**config.mk**
```make
export PLATFORM = asap7
export DESIGN_NAME = uart_rx_fifo
export DESIGN_NICKNAME = d
export VERILOG_FILES = /design/src/rtl/uart_rx_fifo.sv
export SDC_FILE = /design/constraint.sdc
export NUM_CORES = 1
export LEC_CHECK = 0
export ABC_AREA = 1
export BUFFER_PORTS_ARGS = -buffer_cell BUFx4_ASAP7_75t_R
export CAP_MARGIN = 20
export CORE_MARGIN = 1.2
export CORE_UTILIZATION = 55
export CORNER = WC
export CTS_CLUSTER_SIZE = 14
export DETAILED_ROUTE_END_ITERATION = 10
export GPL_TIMING_DRIVEN = 0
export PLACE_DENSITY = 0.73
export RECOVER_POWER = 50
export SYNTH_ARGS = -nofsm -noshare
export SYNTH_HDL_FRONTEND = slang
export SYNTH_SLANG_ARGS = --single-unit
```
**constraint.sdc**
```tcl
# times in ps, capacitances in fF
create_clock -name clk -period 680 [get_ports clk]
set_clock_uncertainty 5 [all_clocks]
set_input_delay 102 -clock clk [delete_from_list [all_inputs] [get_ports clk]]
set_output_delay 102 -clock clk [all_outputs]
set_load 2 [all_outputs]
```
**src/rtl/uart_rx_fifo.sv**
```systemverilog
// 8N1 UART receiver: two-flop synchronizer, oversampling bit FSM, and a
// show-ahead circular FIFO with sticky overrun / framing-error flags.
module uart_rx_fifo #(
  parameter int HALF_INTERVAL = 433,
  parameter int INTERVAL      = 868,
  parameter int DEPTH_LOG     = 4
) (
  input  logic       clk,
  input  logic       reset,
  input  logic       uart_rx,
  output logic [7:0] out_data,
  output logic       out_valid,
  input  logic       out_ready,
  input  logic       err_clear,
  output logic       overrun,
  output logic       frame_error
);

  localparam int CW    = $clog2(INTERVAL + 1);
  localparam int DEPTH = 1 << DEPTH_LOG;
  localparam logic [CW-1:0]      HALF_LAST = CW'(HALF_INTERVAL - 1);
  localparam logic [CW-1:0]      BIT_LAST  = CW'(INTERVAL - 1);
  localparam logic [DEPTH_LOG:0] FULL_CNT  = DEPTH[DEPTH_LOG:0];

  typedef enum logic [2:0] {IDLE, START, DATA, STOP, WAIT_IDLE} state_t;

  logic                 rx_meta, rx_s;
  state_t               state, state_nx;
  logic [CW-1:0]        cnt, cnt_nx;
  logic [2:0]           idx, idx_nx;
  logic [7:0]           shreg, shreg_nx;
  logic                 push, frm_err;

  logic [7:0]           mem [DEPTH];
  logic [DEPTH_LOG-1:0] wr_ptr, rd_ptr;
  logic [DEPTH_LOG:0]   count;
  logic                 pop, full, accept, drop;

  // Synchronizer idles high so reset never looks like a start edge.
  always_ff @(posedge clk) begin
    if (reset) begin
      rx_meta <= 1'b1;
      rx_s    <= 1'b1;
    end else begin
      rx_meta <= uart_rx;
      rx_s    <= rx_meta;
    end
  end

  always_ff @(posedge clk) begin
    if (reset) begin
      state <= IDLE;
      cnt   <= '0;
      idx   <= '0;
      shreg <= '0;
    end else begin
      state <= state_nx;
      cnt   <= cnt_nx;
      idx   <= idx_nx;
      shreg <= shreg_nx;
    end
  end

  always_comb begin
    state_nx = state;
    cnt_nx   = cnt;
    idx_nx   = idx;
    shreg_nx = shreg;
    push     = 1'b0;
    frm_err  = 1'b0;
    case (state)
      IDLE: if (!rx_s) begin
        state_nx = START;
        cnt_nx   = '0;
      end
      START: if (cnt == HALF_LAST) begin
        cnt_nx   = '0;
        idx_nx   = '0;
        state_nx = rx_s ? IDLE : DATA;
      end else cnt_nx = cnt + CW'(1);
      DATA: if (cnt == BIT_LAST) begin
        // LSB arrives first, so shift in from the top.
        cnt_nx   = '0;
        shreg_nx = {rx_s, shreg[7:1]};
        idx_nx   = idx + 3'd1;
        if (idx == 3'd7) state_nx = STOP;
      end else cnt_nx = cnt + CW'(1);
      STOP: if (cnt == BIT_LAST) begin
        cnt_nx = '0;
        if (rx_s) begin
          push     = 1'b1;
          state_nx = IDLE;
        end else begin
          frm_err  = 1'b1;
          state_nx = WAIT_IDLE;
        end
      end else cnt_nx = cnt + CW'(1);
      WAIT_IDLE: if (rx_s) state_nx = IDLE;
      default: state_nx = IDLE;
    endcase
  end

  // A full FIFO still takes the byte when the head leaves in the same cycle.
  assign out_valid = (count != '0);
  assign out_data  = out_valid ? mem[rd_ptr] : 8'h00;
  assign pop       = out_valid && out_ready;
  assign full      = (count == FULL_CNT);
  assign accept    = push && (!full || pop);
  assign drop      = push && full && !pop;

  always_ff @(posedge clk) begin
    if (reset) begin
      wr_ptr <= '0;
      rd_ptr <= '0;
      count  <= '0;
    end else begin
      if (accept) wr_ptr <= wr_ptr + 1'b1;
      if (pop)    rd_ptr <= rd_ptr + 1'b1;
      case ({accept, pop})
        2'b10:   count <= count + 1'b1;
        2'b01:   count <= count - 1'b1;
        default: count <= count;
      endcase
    end
  end

  always_ff @(posedge clk) begin
    if (accept) mem[wr_ptr] <= shreg;
  end

  // Set beats clear when both land in one cycle.
  always_ff @(posedge clk) begin
    if (reset) begin
      overrun     <= 1'b0;
      frame_error <= 1'b0;
    end else begin
      if (drop)           overrun <= 1'b1;
      else if (err_clear) overrun <= 1'b0;
      if (frm_err)        frame_error <= 1'b1;
      else if (err_clear) frame_error <= 1'b0;
    end
  end

endmodule

```
**asap7_excerpts/config.mk**
```make
# From asap7/config.mk (excerpt)
# A value set with ?= is a default, which the design's own settings replace.
export DONT_USE_CELLS          = *x1p*_ASAP7* *xp*_ASAP7*
export DONT_USE_CELLS          += SDF* ICG*
export MIN_ROUTING_LAYER       ?= M2
export MIN_CLK_ROUTING_LAYER   ?= M4
export MAX_ROUTING_LAYER       ?= M7
```
**asap7_excerpts/tech.lef**
```lef
# From asap7/lef/asap7_tech_1x_201209.lef (excerpt)
LAYER M1
  TYPE ROUTING ;
  DIRECTION VERTICAL ;
  PITCH 0.036 ;
  WIDTH 0.018 ;
END M1
LAYER M2
  TYPE ROUTING ;
  DIRECTION HORIZONTAL ;
  WIDTH 0.018 ;
  PITCH 0.045 0.036 ;
END M2
LAYER M3
  TYPE ROUTING ;
  DIRECTION VERTICAL ;
  PITCH 0.036 ;
  WIDTH 0.018 ;
END M3
LAYER M4
  TYPE ROUTING ;
  DIRECTION HORIZONTAL ;
  PITCH 0.048 ;
  WIDTH 0.024 ;
END M4
LAYER M5
  TYPE ROUTING ;
  DIRECTION VERTICAL ;
  PITCH 0.048 ;
  WIDTH 0.024 ;
END M5
LAYER M6
  TYPE ROUTING ;
  DIRECTION HORIZONTAL ;
  PITCH 0.064 ;
  WIDTH 0.032 ;
END M6
LAYER M7
  TYPE ROUTING ;
  DIRECTION VERTICAL ;
  PITCH 0.064 ;
  WIDTH 0.032 ;
  TYPE ROUTING ;
  DIRECTION VERTICAL ;
END M7
# From asap7/lef/asap7sc7p5t_28_R_1x_220121a.lef (excerpt)
SITE asap7sc7p5t
  CLASS CORE ;
  SIZE 0.054 BY 0.270 ;
END asap7sc7p5t
```
**asap7_excerpts/setRC.tcl**
```tcl
# From asap7/setRC.tcl (excerpt)
# kohm/um and fF/um, for estimates until the routed wires are extracted.
set_layer_rc -layer M2 -resistance 4.62311E-02 -capacitance 1.84542E-01
set_layer_rc -layer M3 -resistance 3.63251E-02 -capacitance 1.53955E-01
set_layer_rc -layer M4 -resistance 2.03083E-02 -capacitance 1.89434E-01
set_layer_rc -layer M5 -resistance 1.93005E-02 -capacitance 1.71593E-01
set_layer_rc -layer M6 -resistance 1.18619E-02 -capacitance 1.76146E-01
set_layer_rc -layer M7 -resistance 1.25311E-02 -capacitance 1.47030E-01
set_wire_rc -signal -resistance 3.23151E-02 -capacitance 1.73323E-01
set_wire_rc -clock -resistance 5.13971E-02 -capacitance 1.44549E-01
```
**asap7_excerpts/cells.lib**
```liberty
/* An excerpt, not the whole library; the values are those that the flow read. It holds, for a
   selection of cell families, the type with the most instances after synthesis of the first run. It
   also covers part of the worst setup path after synthesis of the first run. Some of that path's
   arcs have their delay table, in full. Further tables are examples, with their first few index
   points only. All files have the units and conditions of the first. Other cells, attributes and
   tables are omitted. */
/* asap7/lib/NLDM/asap7sc7p5t_INVBUF_RVT_SS_nldm_220122.lib.gz */
library (asap7sc7p5t_INVBUF_RVT_SS_nldm_211120) {
  delay_model : table_lookup;
  capacitive_load_unit (1,ff);
  leakage_power_unit : "1pW";
  time_unit : "1ps";
  voltage_unit : "1V";
  nom_temperature : 100;
  nom_voltage : 0.63;
  operating_conditions (PVT_0P63V_100C) {
    process : 1;
    temperature : 100;
    voltage : 0.63;
  }
  cell (BUFx2_ASAP7_75t_R) {
    area : 0.0729;
    leakage_power () {
      value : 1885.9;
    }
    pin (Y) {
      direction : output;
      function : "A";
    }
    pin (A) {
      direction : input;
      capacitance : 0.5065;
    }
  }
  cell (INVx1_ASAP7_75t_R) {
    area : 0.04374;
    leakage_power () {
      value : 707.158;
    }
    pin (Y) {
      direction : output;
      function : "!A";
    }
    pin (A) {
      direction : input;
      capacitance : 0.578766;
    }
  }
}
/* asap7/lib/NLDM/asap7sc7p5t_OA_RVT_SS_nldm_211120.lib.gz */
library (asap7sc7p5t_OA_RVT_SS_nldm_211120) {
  cell (OAI21x1_ASAP7_75t_R) {
    area : 0.11664;
    leakage_power () {
      value : 1909.21;
    }
    pin (Y) {
      direction : output;
      function : "(!A1 * !A2) + (!B)";
    }
    pin (A1) {
      direction : input;
      capacitance : 1.02824;
    }
    pin (A2) {
      direction : input;
      capacitance : 0.874367;
    }
    pin (B) {
      direction : input;
      capacitance : 1.16756;
    }
  }
}
/* asap7/lib/NLDM/asap7sc7p5t_SEQ_RVT_SS_nldm_220123.lib */
library (asap7sc7p5t_SEQ_RVT_SS_nldm_220123) {
  lu_table_template (delay_template_7x7) {
    variable_1 : input_net_transition;
    variable_2 : total_output_net_capacitance;
  }
  power_lut_template (passive_power_template_7x1) {
    variable_1 : input_transition_time;
  }
  cell (DFFHQNx1_ASAP7_75t_R) {
    area : 0.2916;
    leakage_power () {
      value : 3148.24;
    }
    pin (QN) {
      direction : output;
      function : "IQN";
      timing () {
        related_pin : "CLK";
        timing_sense : non_unate;
        timing_type : rising_edge;
        cell_rise (delay_template_7x7) {
          index_1 ("5, 10, 20, 40, 80, 160, 320");
          index_2 ("0.72, 1.44, 2.88, 5.76, 11.52, 23.04, 46.08");
          values ( \
            "68.8935, 76.5347, 89.0468, 110.158, 148.157, 222.098, 369.315", \
            "70.7005, 78.3365, 90.8545, 111.962, 149.964, 223.905, 371.122", \
            "74.3807, 82.0118, 94.5251, 115.641, 153.635, 227.579, 374.803", \
            "81.1795, 88.81, 101.323, 122.435, 160.434, 234.392, 381.591", \
            "91.51, 99.1698, 111.686, 132.8, 170.79, 244.732, 391.961", \
            "106.218, 113.873, 126.389, 147.51, 185.513, 259.439, 406.666", \
            "126.752, 134.408, 146.944, 168.06, 206.058, 280.033, 427.459" \
          );
        }
      }
    }
    pin (CLK) {
      direction : input;
      capacitance : 0.446638;
      internal_power () {
        when : "(!D * !QN)";
        fall_power (passive_power_template_7x1) {
          index_1 ("5, 10");
          values ( \
            "0.451302, 0.449199" \
          );
        }
      }
    }
    pin (D) {
      direction : input;
      capacitance : 0.524726;
    }
    ff (IQN,IQNN) {
      clocked_on : "CLK";
      next_state : "!D";
    }
  }
}
/* asap7/lib/NLDM/asap7sc7p5t_SIMPLE_RVT_SS_nldm_211120.lib.gz */
library (asap7sc7p5t_SIMPLE_RVT_SS_nldm_211120) {
  lu_table_template (delay_template_7x7_x1) {
    variable_1 : input_net_transition;
    variable_2 : total_output_net_capacitance;
  }
  cell (NAND2x1_ASAP7_75t_R) {
    area : 0.08748;
    leakage_power () {
      value : 1019.9;
    }
    pin (Y) {
      direction : output;
      function : "(!A) + (!B)";
    }
    pin (A) {
      direction : input;
      capacitance : 0.924899;
    }
    pin (B) {
      direction : input;
      capacitance : 0.924444;
    }
  }
  cell (NAND3x1_ASAP7_75t_R) {
    area : 0.16038;
    pin (Y) {
      direction : output;
      function : "(!A) + (!B) + (!C)";
      timing () {
        related_pin : "B";
        timing_sense : negative_unate;
        timing_type : combinational;
        cell_rise (delay_template_7x7_x1) {
          index_1 ("5, 10, 20, 40, 80, 160, 320");
          index_2 ("0.72, 1.44, 2.88, 5.76, 11.52, 23.04, 46.08");
          values ( \
            "17.8856, 22.6981, 32.112, 50.7017, 87.6856, 161.503, 308.995", \
            "19.4659, 24.2594, 33.7513, 52.361, 89.4912, 163.404, 310.882", \
            "22.8095, 27.6863, 37.286, 55.9581, 92.9541, 166.677, 314.229", \
            "29.8894, 35.0387, 44.4757, 63.1964, 100.179, 174.217, 321.617", \
            "40.4237, 47.2895, 58.9992, 77.869, 115.599, 189.073, 336.35", \
            "55.1163, 64.6572, 80.6851, 105.953, 145.408, 219.279, 366.286", \
            "77.0123, 89.8436, 110.815, 145.966, 199.598, 281.312, 428.899" \
          );
        }
      }
    }
    pin (A) {
      direction : input;
      capacitance : 1.2053;
    }
    pin (B) {
      direction : input;
      capacitance : 1.17111;
    }
    pin (C) {
      direction : input;
      capacitance : 1.11928;
    }
  }
  cell (NOR2x2_ASAP7_75t_R) {
    area : 0.1458;
    pin (Y) {
      direction : output;
      function : "(!A * !B)";
      timing () {
        related_pin : "A";
        timing_sense : negative_unate;
        timing_type : combinational;
        cell_fall (delay_template_7x7_x1) {
          index_1 ("5, 10, 20, 40, 80, 160, 320");
          index_2 ("1.44, 2.88, 5.76, 11.52, 23.04, 46.08, 92.16");
          values ( \
            "11.87, 15.5269, 22.6704, 36.7496, 64.7385, 120.591, 232.216", \
            "13.6307, 17.3218, 24.4752, 38.583, 66.4719, 122.514, 233.964", \
            "17.3394, 21.0261, 28.1682, 42.2903, 70.3239, 126.044, 237.526", \
            "23.4837, 28.217, 35.8655, 49.7861, 77.8658, 133.561, 245", \
            "32.3433, 38.6908, 49.063, 65.4783, 93.3332, 148.762, 260.024", \
            "44.9581, 53.5705, 68.2918, 90.2638, 124.331, 180.395, 291.219", \
            "63.4885, 75.2719, 95.1089, 125.308, 172.747, 242.665, 354.188" \
          );
        }
      }
    }
    pin (A) {
      direction : input;
      capacitance : 1.81013;
    }
    pin (B) {
      direction : input;
      capacitance : 1.92722;
    }
  }
}
```
After elaboration in Yosys (flattened, before gate mapping)
Memories as Yosys holds them, arrays and structs flattened. A register that Yosys moved wholly into a read port is not among the register bits.
Cells that the tools add are included.
Widths: inputs -> output; s select.
- word-level logic and storage cells: 84
- memories kept: 1
- output and inout port bits: 11
- memory bits (writable): 128
- bits in registers: 41
- memories (name ; depth ; width ; rd ports ; clocked after Yosys merged registers in ; wr ports ; line ; RTL):
    mem ; 16 ; 8 ; 1 ; 1 ; 1 ; 34 ; logic [7:0] mem [DEPTH];
- equal/unequal tests: 16
- muxes and demuxes: 31
- reductions and logical operators: 19
- add/subtract/negate cells: 6
- operators with widths (kind ; number):
    $mux 10 ; 3
    $pmux 10 s3 ; 1
    $mux 3 ; 9
    $pmux 3 s5 ; 1
    $ne 2x2->1 const B ; 6
    $mux 1 ; 11
    $add 10x1->10 const B ; 1
    $eq 10x10->1 const B ; 1
    $eq 10x9->1 const B ; 1
    $pmux 5 s2 ; 1
    $add 4x1->4 const B ; 2
    $mux 4 ; 2
    $mux 8 ; 1
    $reduce_bool 2->1 ; 4
    $eq 3x2->1 const B ; 2
    $eq 3x3->1 const B ; 2
    $pmux 3 s2 ; 1
    $reduce_and 6->1 ; 1
    $add 5x1->5 const B ; 1
    $eq 5x5->1 const B ; 1
    $reduce_bool 5->1 ; 1
    $sub 5x1->5 const B ; 1
    $logic_and 1x1->1 ; 4
    $reduce_and 2->1 ; 2
    other kinds (11) ; 12

Longest topological paths before layout
Gate-level depths: netlist of the first run.
- depth in word-level cells: 6
- mapped depth: 13
- gate-level depth less buffers: 13

Worst setup path before layout of the first run
Ideal clock, no wire load.
- path kind: register to register
- start point: register cnt[0]
- end point: register count[3]
- required time: 645.0 ps
- setup time: 30.0 ps
- clock period less this slack: 562.6 ps
- arrival time: 527.6 ps
- cell stages (with the launch flop): 13
- path slack: 117.4 ps
- path buffers: 0
- cells stage by stage: DFFHQNx1 > NOR2x2 > NAND3x1 > NOR2x2 > AOI21x1 > FAx1 > INVx1 > FAx1 > INVx1 > XOR2x2 > NAND2x1 > AND2x2 > NOR2x2
- longest elaborated chain between the ends: 6
- elaborated cells between the ends (all ways): 8
- classes of those cells: 3 x eq/ne; 3 x mux; 2 x reduce/logical
- RTL lines (item ; line ; RTL):
    start, declared ; 29 ; logic [CW-1:0] cnt, cnt_nx;
    start signal, assigned ; 58 ; cnt <= cnt_nx;
    $eq 10x10->1 * ; 88 ; STOP: if (cnt == BIT_LAST) begin
    $mux 1 * ; 88 ;
    $mux 1 * ; 71 ; case (state)
    $logic_and 1x1->1 * ; 108 ; assign accept = push && (!full || pop);
    $eq 2x1->1 / $eq 2x2->1 (equally long branches) ; 119 ; case ({accept, pop})
    $pmux 5 s2 / $reduce_bool 2->1 (equally long branches) ; - ;
    end signal, assigned ; 120 ; 2'b10: count <= count + 1'b1;
    end signal, assigned ; 121 ; 2'b01: count <= count - 1'b1;
    end signal, assigned ; 122 ; default: count <= count;
    end, declared ; 36 ; logic [DEPTH_LOG:0] count;
Mark *: on every way between the ends. The rest lies on a longest branch, timed or not.
A chain may end at the register's enable or synchronous reset.

The excerpt's cells in the synthesized netlist of the first run
- cells by type (library cell ; number ; total area (µm²)):
    OAI21x1 ; 249 ; 29.043
    INVx1 ; 184 ; 8.048
    DFFHQNx1 ; 173 ; 50.447
    NAND2x1 ; 129 ; 11.285
    BUFx2 ; 68 ; 4.957
    NAND3x1 ; 45 ; 7.217
    NOR2x2 ; 5 ; 0.729
    types not in the excerpt (22) ; 279 ; 28.737
    total ; 1132 ; 140.464

Slew, load and delay along the worst setup path after synthesis of the first run
Ideal clock, no wire load.
- path kind: register to register
- clock arrival at the launching flip-flop: 0.0 ps
- arc by arc (library cell ; pins ; edges ; slew at the input (ps) ; fanout ; load capacitance (fF) ; arc delay (ps) ; arrival at the output (ps)):
    DFFHQNx1 ; CLK->QN ; rise->rise ; 0.0 ; 5 ; 4.86 ; 101.7 ; 101.7
    NOR2x2 ; A->Y ; rise->fall ; 85.1 ; 5 ; 3.09 ; 40.4 ; 142.2
    NAND3x1 ; B->Y ; fall->rise ; 40.3 ; 2 ; 3.09 ; 46.0 ; 188.1
    NOR2x2 ; B->Y ; rise->fall ; 65.3 ; 5 ; 4.35 ; 37.0 ; 225.2
    AOI21x1 ; A2->Y ; fall->rise ; 37.9 ; 5 ; 6.05 ; 57.3 ; 282.4
    FAx1 ; CI->CON ; rise->fall ; 98.9 ; 2 ; 1.08 ; 49.7 ; 332.2
    INVx1 ; A->Y ; fall->rise ; 57.7 ; 2 ; 1.90 ; 34.7 ; 366.8
    FAx1 ; CI->CON ; rise->fall ; 42.2 ; 1 ; 0.58 ; 30.9 ; 397.8
    INVx1 ; A->Y ; fall->rise ; 49.1 ; 1 ; 0.90 ; 23.5 ; 421.2
    XOR2x2 ; B->Y ; rise->rise ; 27.6 ; 1 ; 0.92 ; 36.9 ; 458.1
    NAND2x1 ; B->Y ; rise->fall ; 18.3 ; 2 ; 1.36 ; 16.4 ; 474.5
    AND2x2 ; B->Y ; fall->fall ; 29.6 ; 1 ; 1.81 ; 38.4 ; 512.9
    NOR2x2 ; A->Y ; fall->rise ; 18.4 ; 1 ; 0.52 ; 14.7 ; 527.6
- arrival time: 527.6 ps
- required time: 645.0 ps
- path slack: 117.4 ps

==> metrics.md, run 1 <==
| Metric | Value |
|---|---|
| Placed cells | `1262` |
| Syn. warnings | `1` |
| CP cell instances | `INVx2 > BUFx2 > OA21x2 > AO32x1 > AOI21x1 > NAND2x1 > AOI21x1 > BUFx4` |
| Gate Count Post-Synth | `1132` |
| Share of cells above drive strength 1 | `19.3%` |
| Xor-xnor portion of the synthesized cell area | `0.457%` |
| Die Area | `338 um2` |
| DR vias | `9552` |
| Syn Nets | `1139` |
| Worst-Skew Late Latency | `131 ps` |
| WP data arrival | `554 ps` |
| WP buf/inv | `3` |
| Die height | `18.4 um` |
| Setup tns final | `0 ps` |
| Hold Violations, Final | `0` |
| Simple-gate share of the synthesized area | `between 20% and 30%` |
| Max Buffers Root-to-Sink | `2` |
| Hold buffers post-CTS | `0` |
| I/O pin cnt | `16` |
| Worst Tran Pin Value | `roughly 190 ps` |
| Clk pin slew, worst setup/hold paths | `33 ps` |
| CTS buffer count | `17` |
| Diode count | `0` |
| Crit end category | `output port` |
| P&R area growth vs syn | `8.22%` |
| Routability cong. | `roughly 0.6` |
| Cell taking the most area after synthesis | `DFFHQNx1` |
| Avg Cell Area, Syn | `roughly 0.12 um2` |
| Post-DP HPWL | `about 2300 um` |
| Core area | `249 um2` |
| Antenna Nets Post-Route | `0` |
| Peak VDD IR | `1.69 mV` |
| WL M2 | `roughly 1200 um` |
| Vias/cell | `7.38` |
| Minimum clock period | `661 ps` |
| Critical path class | `reg -> out` |
| Worst Hold Class | `in -> reg` |
| Slew Limit Fails | `0` |
| Top post-synthesis cells by area | `DFFHQNx1 (36%), OAI21x1 (21%), NAND2x1 (8.0%)` |
| Nets@finish | `1172` |
| Vias in the first global route | `8666` |
| Ratio of final minimum period to clock period | `a little over nine tenths` |
| Worst slew margin | `just under 40%` |
| Final setup viols | `0` |
| Largest family of logic cells by synthesized area | `compound AO/OA/AOI/OAI gates` |
| Routed M3 length | `1550 um` |
| Initial core utilization | `56.3%` |
| First-pass GRT wire length | `around 4600 um` |
| DR WL M4 | `228 um` |
| Post-Syn Area | `140 um2` |
| Leak | `1940 nW` |
| Hold_ws | `about 15 ps` |
| Sinks on Clock Net | `173` |
| DR top layer | `M5` |
| Routed WL | `3040 um` |
| Power Density | `4250 mW/mm2` |
| Post-synthesis compound-gate area fraction | `32.3%` |
| CP max stage cell | `DFFHQNx1` |
| DRC Markers | `0` |
| H-Tree Depth | `4` |
| RSZ-0062 raised after global routing | `false` |
| Adder-Cell Fraction of Synth Area | `less than 1%` |
| Max cap viols | `0` |
| Finished Layout Cells | `1294` |
| FP Rows | `58` |
| DRT iter0 DRCs | `about 150` |
| Area post-placement | `145 um2` |
| Crit Path Max Fanout | `10` |
| Max incr delay on CP | `103 ps` |
| Crit path max-delay family | `buffers and inverters` |
| Die Width | `18.4 um` |
| WL/cell | `approximately 2.3 um` |
| Share of the yosys chip area belonging to registers | `approximately 36%` |
| Required time of the critical path | `573 ps` |
| GRT overflow | `0` |
| CTS tree | `built` |
| FMAX | `1.51 GHz` |
| Number of port buffers | `14` |
| Status | `finished clean` |
| Global Route Usage Sum | `between 10% and 20%` |
| Power Total | `0.647 mW` |
| Largest net degree at the start of global routing | `20` |
| Post-route cell area | `152 um2` |
| Yosys reg bits | `173` |
| Area share of the largest cell type after synthesis | `35.9%` |
| CP most frequent cell | `AOI21x1` |
| Drt first pass iters | `4` |
| Distinct cell type count after synthesis | `29` |
| CTS Root Buffer Type | `BUFx4` |
| CP Launch Type | `flop` |
==> layer usage <==
layer	track usage [%]	vias up
M3	23.1	428
M2	25.7	5338
M5	2.24	0
M6	0	0
M1	-	3731
M4	1.80	55
M7	0	-
==> cell type report <==
cell class / instances / area (um2)
buffer: 83 / 6.42
clock buffer: 18 / 3.81
clock inverter: 14 / 3.82
fill: 1320 / 97.5
inverter: 192 / 8.47
multi-input combinational: 684 / 74.2
sequential: 173 / 50.4
tap: 116 / 3.38
timing repair buffer: 14 / 1.43
==> layout by cell type (no fill, tap or decap), drive strengths merged, types with 3 or more instances in the layout <==
| cell type | instances |
|---|---|
| AO21 | 39 |
| XOR2 | 4 |
| DFFHQN | 173 |
| OA21 | 55 |
| AND2 | 20 |
| INV | 196 |
| BUF | 115 |
| AOI21 | 33 |
| AND4 | 4 |
| NOR2 | 33 |
| AO221 | 9 |
| AND3 | 30 |
| OAI21 | 249 |
| NAND3 | 45 |
| NAND2 | 137 |
| NOR3 | 3 |
| CKINVDC | 10 |
| AO32 | 10 |
| OA211 | 8 |
==> state kept, by name (all words and copies together) (netlist names), named ones only <==
signal       cells
rd_ptr           4
state            3
mem            128
cnt             10
rx_meta          1
wr_ptr           4
frame_error      1
rx_s             1
shreg            8
overrun          1
count            5
idx              3
==> stage by stage <==
stage                     utilization, %  setup WS [ps]
final                               60.9           18.6
after global routing                60.9          0.432
after CTS                           61.3           5.40
after detailed placement            58.2           70.0
after global placement              58.2           76.5
after floorplan                        -            117
==> where the power goes <==
| group | internal, mW | switching [mW] | total, mW |
|---|---|---|---|
| Sequential | 0.246 | 0.00471 | 0.251 |
| Combinational | 0.0689 | 0.105 | 0.175 |
| Clock | 0.108 | 0.113 | 0.221 |
| Total | 0.423 | 0.222 | 0.647 |
==> cells by family after synthesis <==
group,after synthesis
XOR/XNOR,4
AND/OR/NAND/NOR,275
adder cells (fa/ha/maj),2
AO/OA/AOI/OAI,403
buffers and inverters,275
flip-flops,173
==> what timing repair did <==
action / in CTS / in global routing
gates resized for setup: 3 / 5
setup buffers: 0 / 0
setup endpoints to repair: 7 / 8
gates cloned: 0 / 0
==> cells in the mapped netlist <==
| library cell | instances |
|---|---|
| OAI21x1 | 249 |
| INVx1 | 184 |
| DFFHQNx1 | 173 |
| NAND2x1 | 129 |
| BUFx2 | 68 |
| OA21x2 | 55 |
| NAND3x1 | 45 |
| AO21x1 | 39 |
| AOI21x1 | 33 |
| AND3x1 | 30 |
| NOR2x1 | 28 |
| AND2x2 | 20 |
| AO32x1 | 10 |
| AO221x1 | 9 |
| NAND2x2 | 8 |
| OA211x2 | 8 |
| BUFx3 | 7 |
| BUFx6f | 5 |
| INVx2 | 5 |
| NOR2x2 | 5 |
| AND4x1 | 4 |
| XOR2x2 | 4 |
| BUFx4f | 3 |
| NOR3x1 | 3 |
| FAx1 | 2 |
| INVx4 | 2 |
| OR3x2 | 2 |
| INVx3 | 1 |
| OR2x2 | 1 |
==> worst paths after layout <==
kind	end	depth (start not counted)	slack, ps	from
setup reg to reg	mem[7][7]	10	29	cnt[0]
hold / removal	rx_meta	2	15	uart_rx
hold reg to reg	rx_s	1	64	rx_meta
setup / recovery	out_data[4]	8	19	flop
==> worst register-to-register path, delay by kind of cell, from the launching register on <==
family / cells / stage delay, ps
buf+inv: 2 / 161
simple gates: 7 / 333
compound gates: 1 / 15
flops: 1 / 109
(Power assumes the default switching activity.)
==> run 2, diff against run 1 <==
- REMOVE_ABC_BUFFERS: default -> 1
==> run 2 against run 1 <==
Core utilization down 0.19 points. Critical path depth up 1. Cell count down 3.6%. Global-route usage down 0.78 points. First-iteration DRC count up 6.8%.
==> metrics.md, run 2 (same netlist as run 1, synthesis figures left out) <==
| Metric | Value |
|---|---|
| Final setup viols | `0` |
| Power Total | `0.686 mW` |
| Clk pin slew, worst setup/hold paths | `26 ps` |
| Filler Cell Count | `1313` |
| WP data arrival | `553 ps` |
| Leak | `between 1500 and 2000 nW` |
| CP cell instances | `BUFx12f > INVx13 > BUFx16f > OA21x2 > AO32x1 > AOI21x1 > NAND2x1 > AOI21x1 > BUFx6f` |
| CP max stage cell | `DFFHQNx3` |
| Worst Tran Pin Value | `between 200 and 300 ps` |
| Nets@finish | `1125` |
| Global Route Usage Sum | `10.1%` |
| Share of cells above drive strength 1 | `16.8%` |
| Routed WL | `2810 um` |
| Power Density | `4530 mW/mm2` |
| DR vias | `around 9.3k` |
| Initial core utilization | `56.3%` |
| I/O pin cnt | `16` |
| RSZ-0062 raised after global routing | `true` |
| CP most frequent cell | `AOI21x1` |
| Worst Hold Class | `in -> reg` |
| Most common cell after layout, fill and taps aside | `OAI21x1` |
| FP Rows | `58` |
| CTS buffer count | `17` |
| Crit Path Max Fanout | `14` |
| Vias in the first global route | `8351` |
| Max Buffers Root-to-Sink | `2` |
| Number of port buffers | `15` |
| Drt first pass iters | `4` |
| Largest register FFs | `128` |
| Crit end category | `output port` |
| Minimum clock period | `660 ps` |
| Top Registers | `mem x128, cnt x10, shreg x8` |
| WL/cell | `around 2.2 um` |
| Post-DP HPWL | `1850 um` |
| Die height | `18.4 um` |
| Max cap viols | `0` |
| DRT iter0 DRCs | `156` |
| Hold buffers post-CTS | `0` |
| Peak VDD IR | `4.74 mV` |
| Status | `finished clean` |
| P&R area growth vs syn | `7.88%` |
| Die Area | `338 um2` |
| Required time of the critical path | `between 500 and 600 ps` |
| Hold Violations, Final | `0` |
| First-pass GRT wire length | `4400 um` |
| Crit path max-delay family | `buffers and inverters` |
| Vias/cell | `approximately 7.5` |
| Critical path class | `reg -> out` |
| Ratio of final minimum period to clock period | `97.0%` |
| GRT overflow | `0` |
| Sinks on Clock Net | `173` |
| CTS Root Buffer Type | `BUFx4` |
| Most frequent cells in the layout | `OAI21x1 (249), INVx1 (181), DFFHQNx1 (171)` |
| Slew Limit Fails | `0` |
| Max incr delay on CP | `123 ps` |
| Routability cong. | `0.544` |
| Die Width | `between 15 and 20 um` |
| Worst slew margin | `8.69%` |
| Diode count | `0` |
| WP buf/inv | `4` |
| DRC Markers | `0` |
| Core area | `249 um2` |
| Register bank with the most flops | `mem` |
| FMAX | `1.52 GHz` |
| Antenna Nets Post-Route | `0` |
| H-Tree Depth | `4` |
| CP Launch Type | `flop` |
| Worst-Skew Late Latency | `127 ps` |
| Largest net degree at the start of global routing | `34` |
| Setup tns final | `0 ps` |
| CTS tree | `built` |
[run 2: cell types whose count changed in the layout (fill, tap and decap cells not counted), sizes merged]
| cell | previous run | this run |
|---|---|---|
| BUF | 115 | 72 |
| CKINVDC | 10 | 6 |
[run 2: repair_timing]
action                                  in CTS  in global routing
setup buffers                                6                  9
pin swaps                                    5                  4
endpoints found under the setup margin       8                  7
cloned                                       2                  1
resized for setup                           18                  9
hold endpoints to repair                     0                  0
[run 2: path summary, 6_finish.rpt]
check,startpoint,end,slack (ps),cells after the start
hold reg to reg,rx_meta,rx_s,63,1
setup / recovery,flop,out_data[7],20,9
setup reg to reg,wr_ptr[2],mem[15][4],30,6
hold / removal,uart_rx,rx_meta,16,2
[run 2: worst reg2reg max path, stage by stage (launching register included)]
cell	delay, ps
DFFHQNx1	121
NOR2x1	115
INVx1	137
BUFx2	103
BUFx3	85
OAI21x1	35
OAI21x1	19
[run 2: routing by layer]
metal	vias to the layer above	global-route usage (%)	wire length (um)
M3	457	21.3	1450
M6	0	0	0
M2	5187	23.9	1070
M5	0	1.35	20
M1	3637	-	-
M4	19	2.48	269
M7	-	0	0
[run 2: through the flow]
stage          cell area [um2]  hold slack [ps]  cells  utilization, %  setup WS, ps
2_1_floorplan              134             62.4   1049               -          -453
3_3_place_gp               139             63.2   1180            55.6          -819
3_5_place_dp               142             63.7   1194            57.1         -23.5
4_1_cts                    151             12.7   1233            60.5         0.296
5_1_grt                    152             6.83   1247            60.7         -3.49
6_report                   152             15.6   1247            60.7          20.1
[run 2: power by group]
group | switching [mW] | internal [mW]
Clock | 0.103 | 0.131
Combinational | 0.109 | 0.0887
Sequential | 0.00548 | 0.247
Total | 0.217 | 0.467
[run 2: layout make-up]
cell class	instances	area [um2]	area share (%)
Clock inverter	10	2.46	1.63
Sequential cell	173	50.5	33.3
Timing Repair Buffer	50	7.07	4.67
Tap cell	116	3.38	2.23
Clock buffer	22	4.96	3.27
Multi-Input combinational cell	684	74.4	49.1
Inverter	192	8.81	5.81
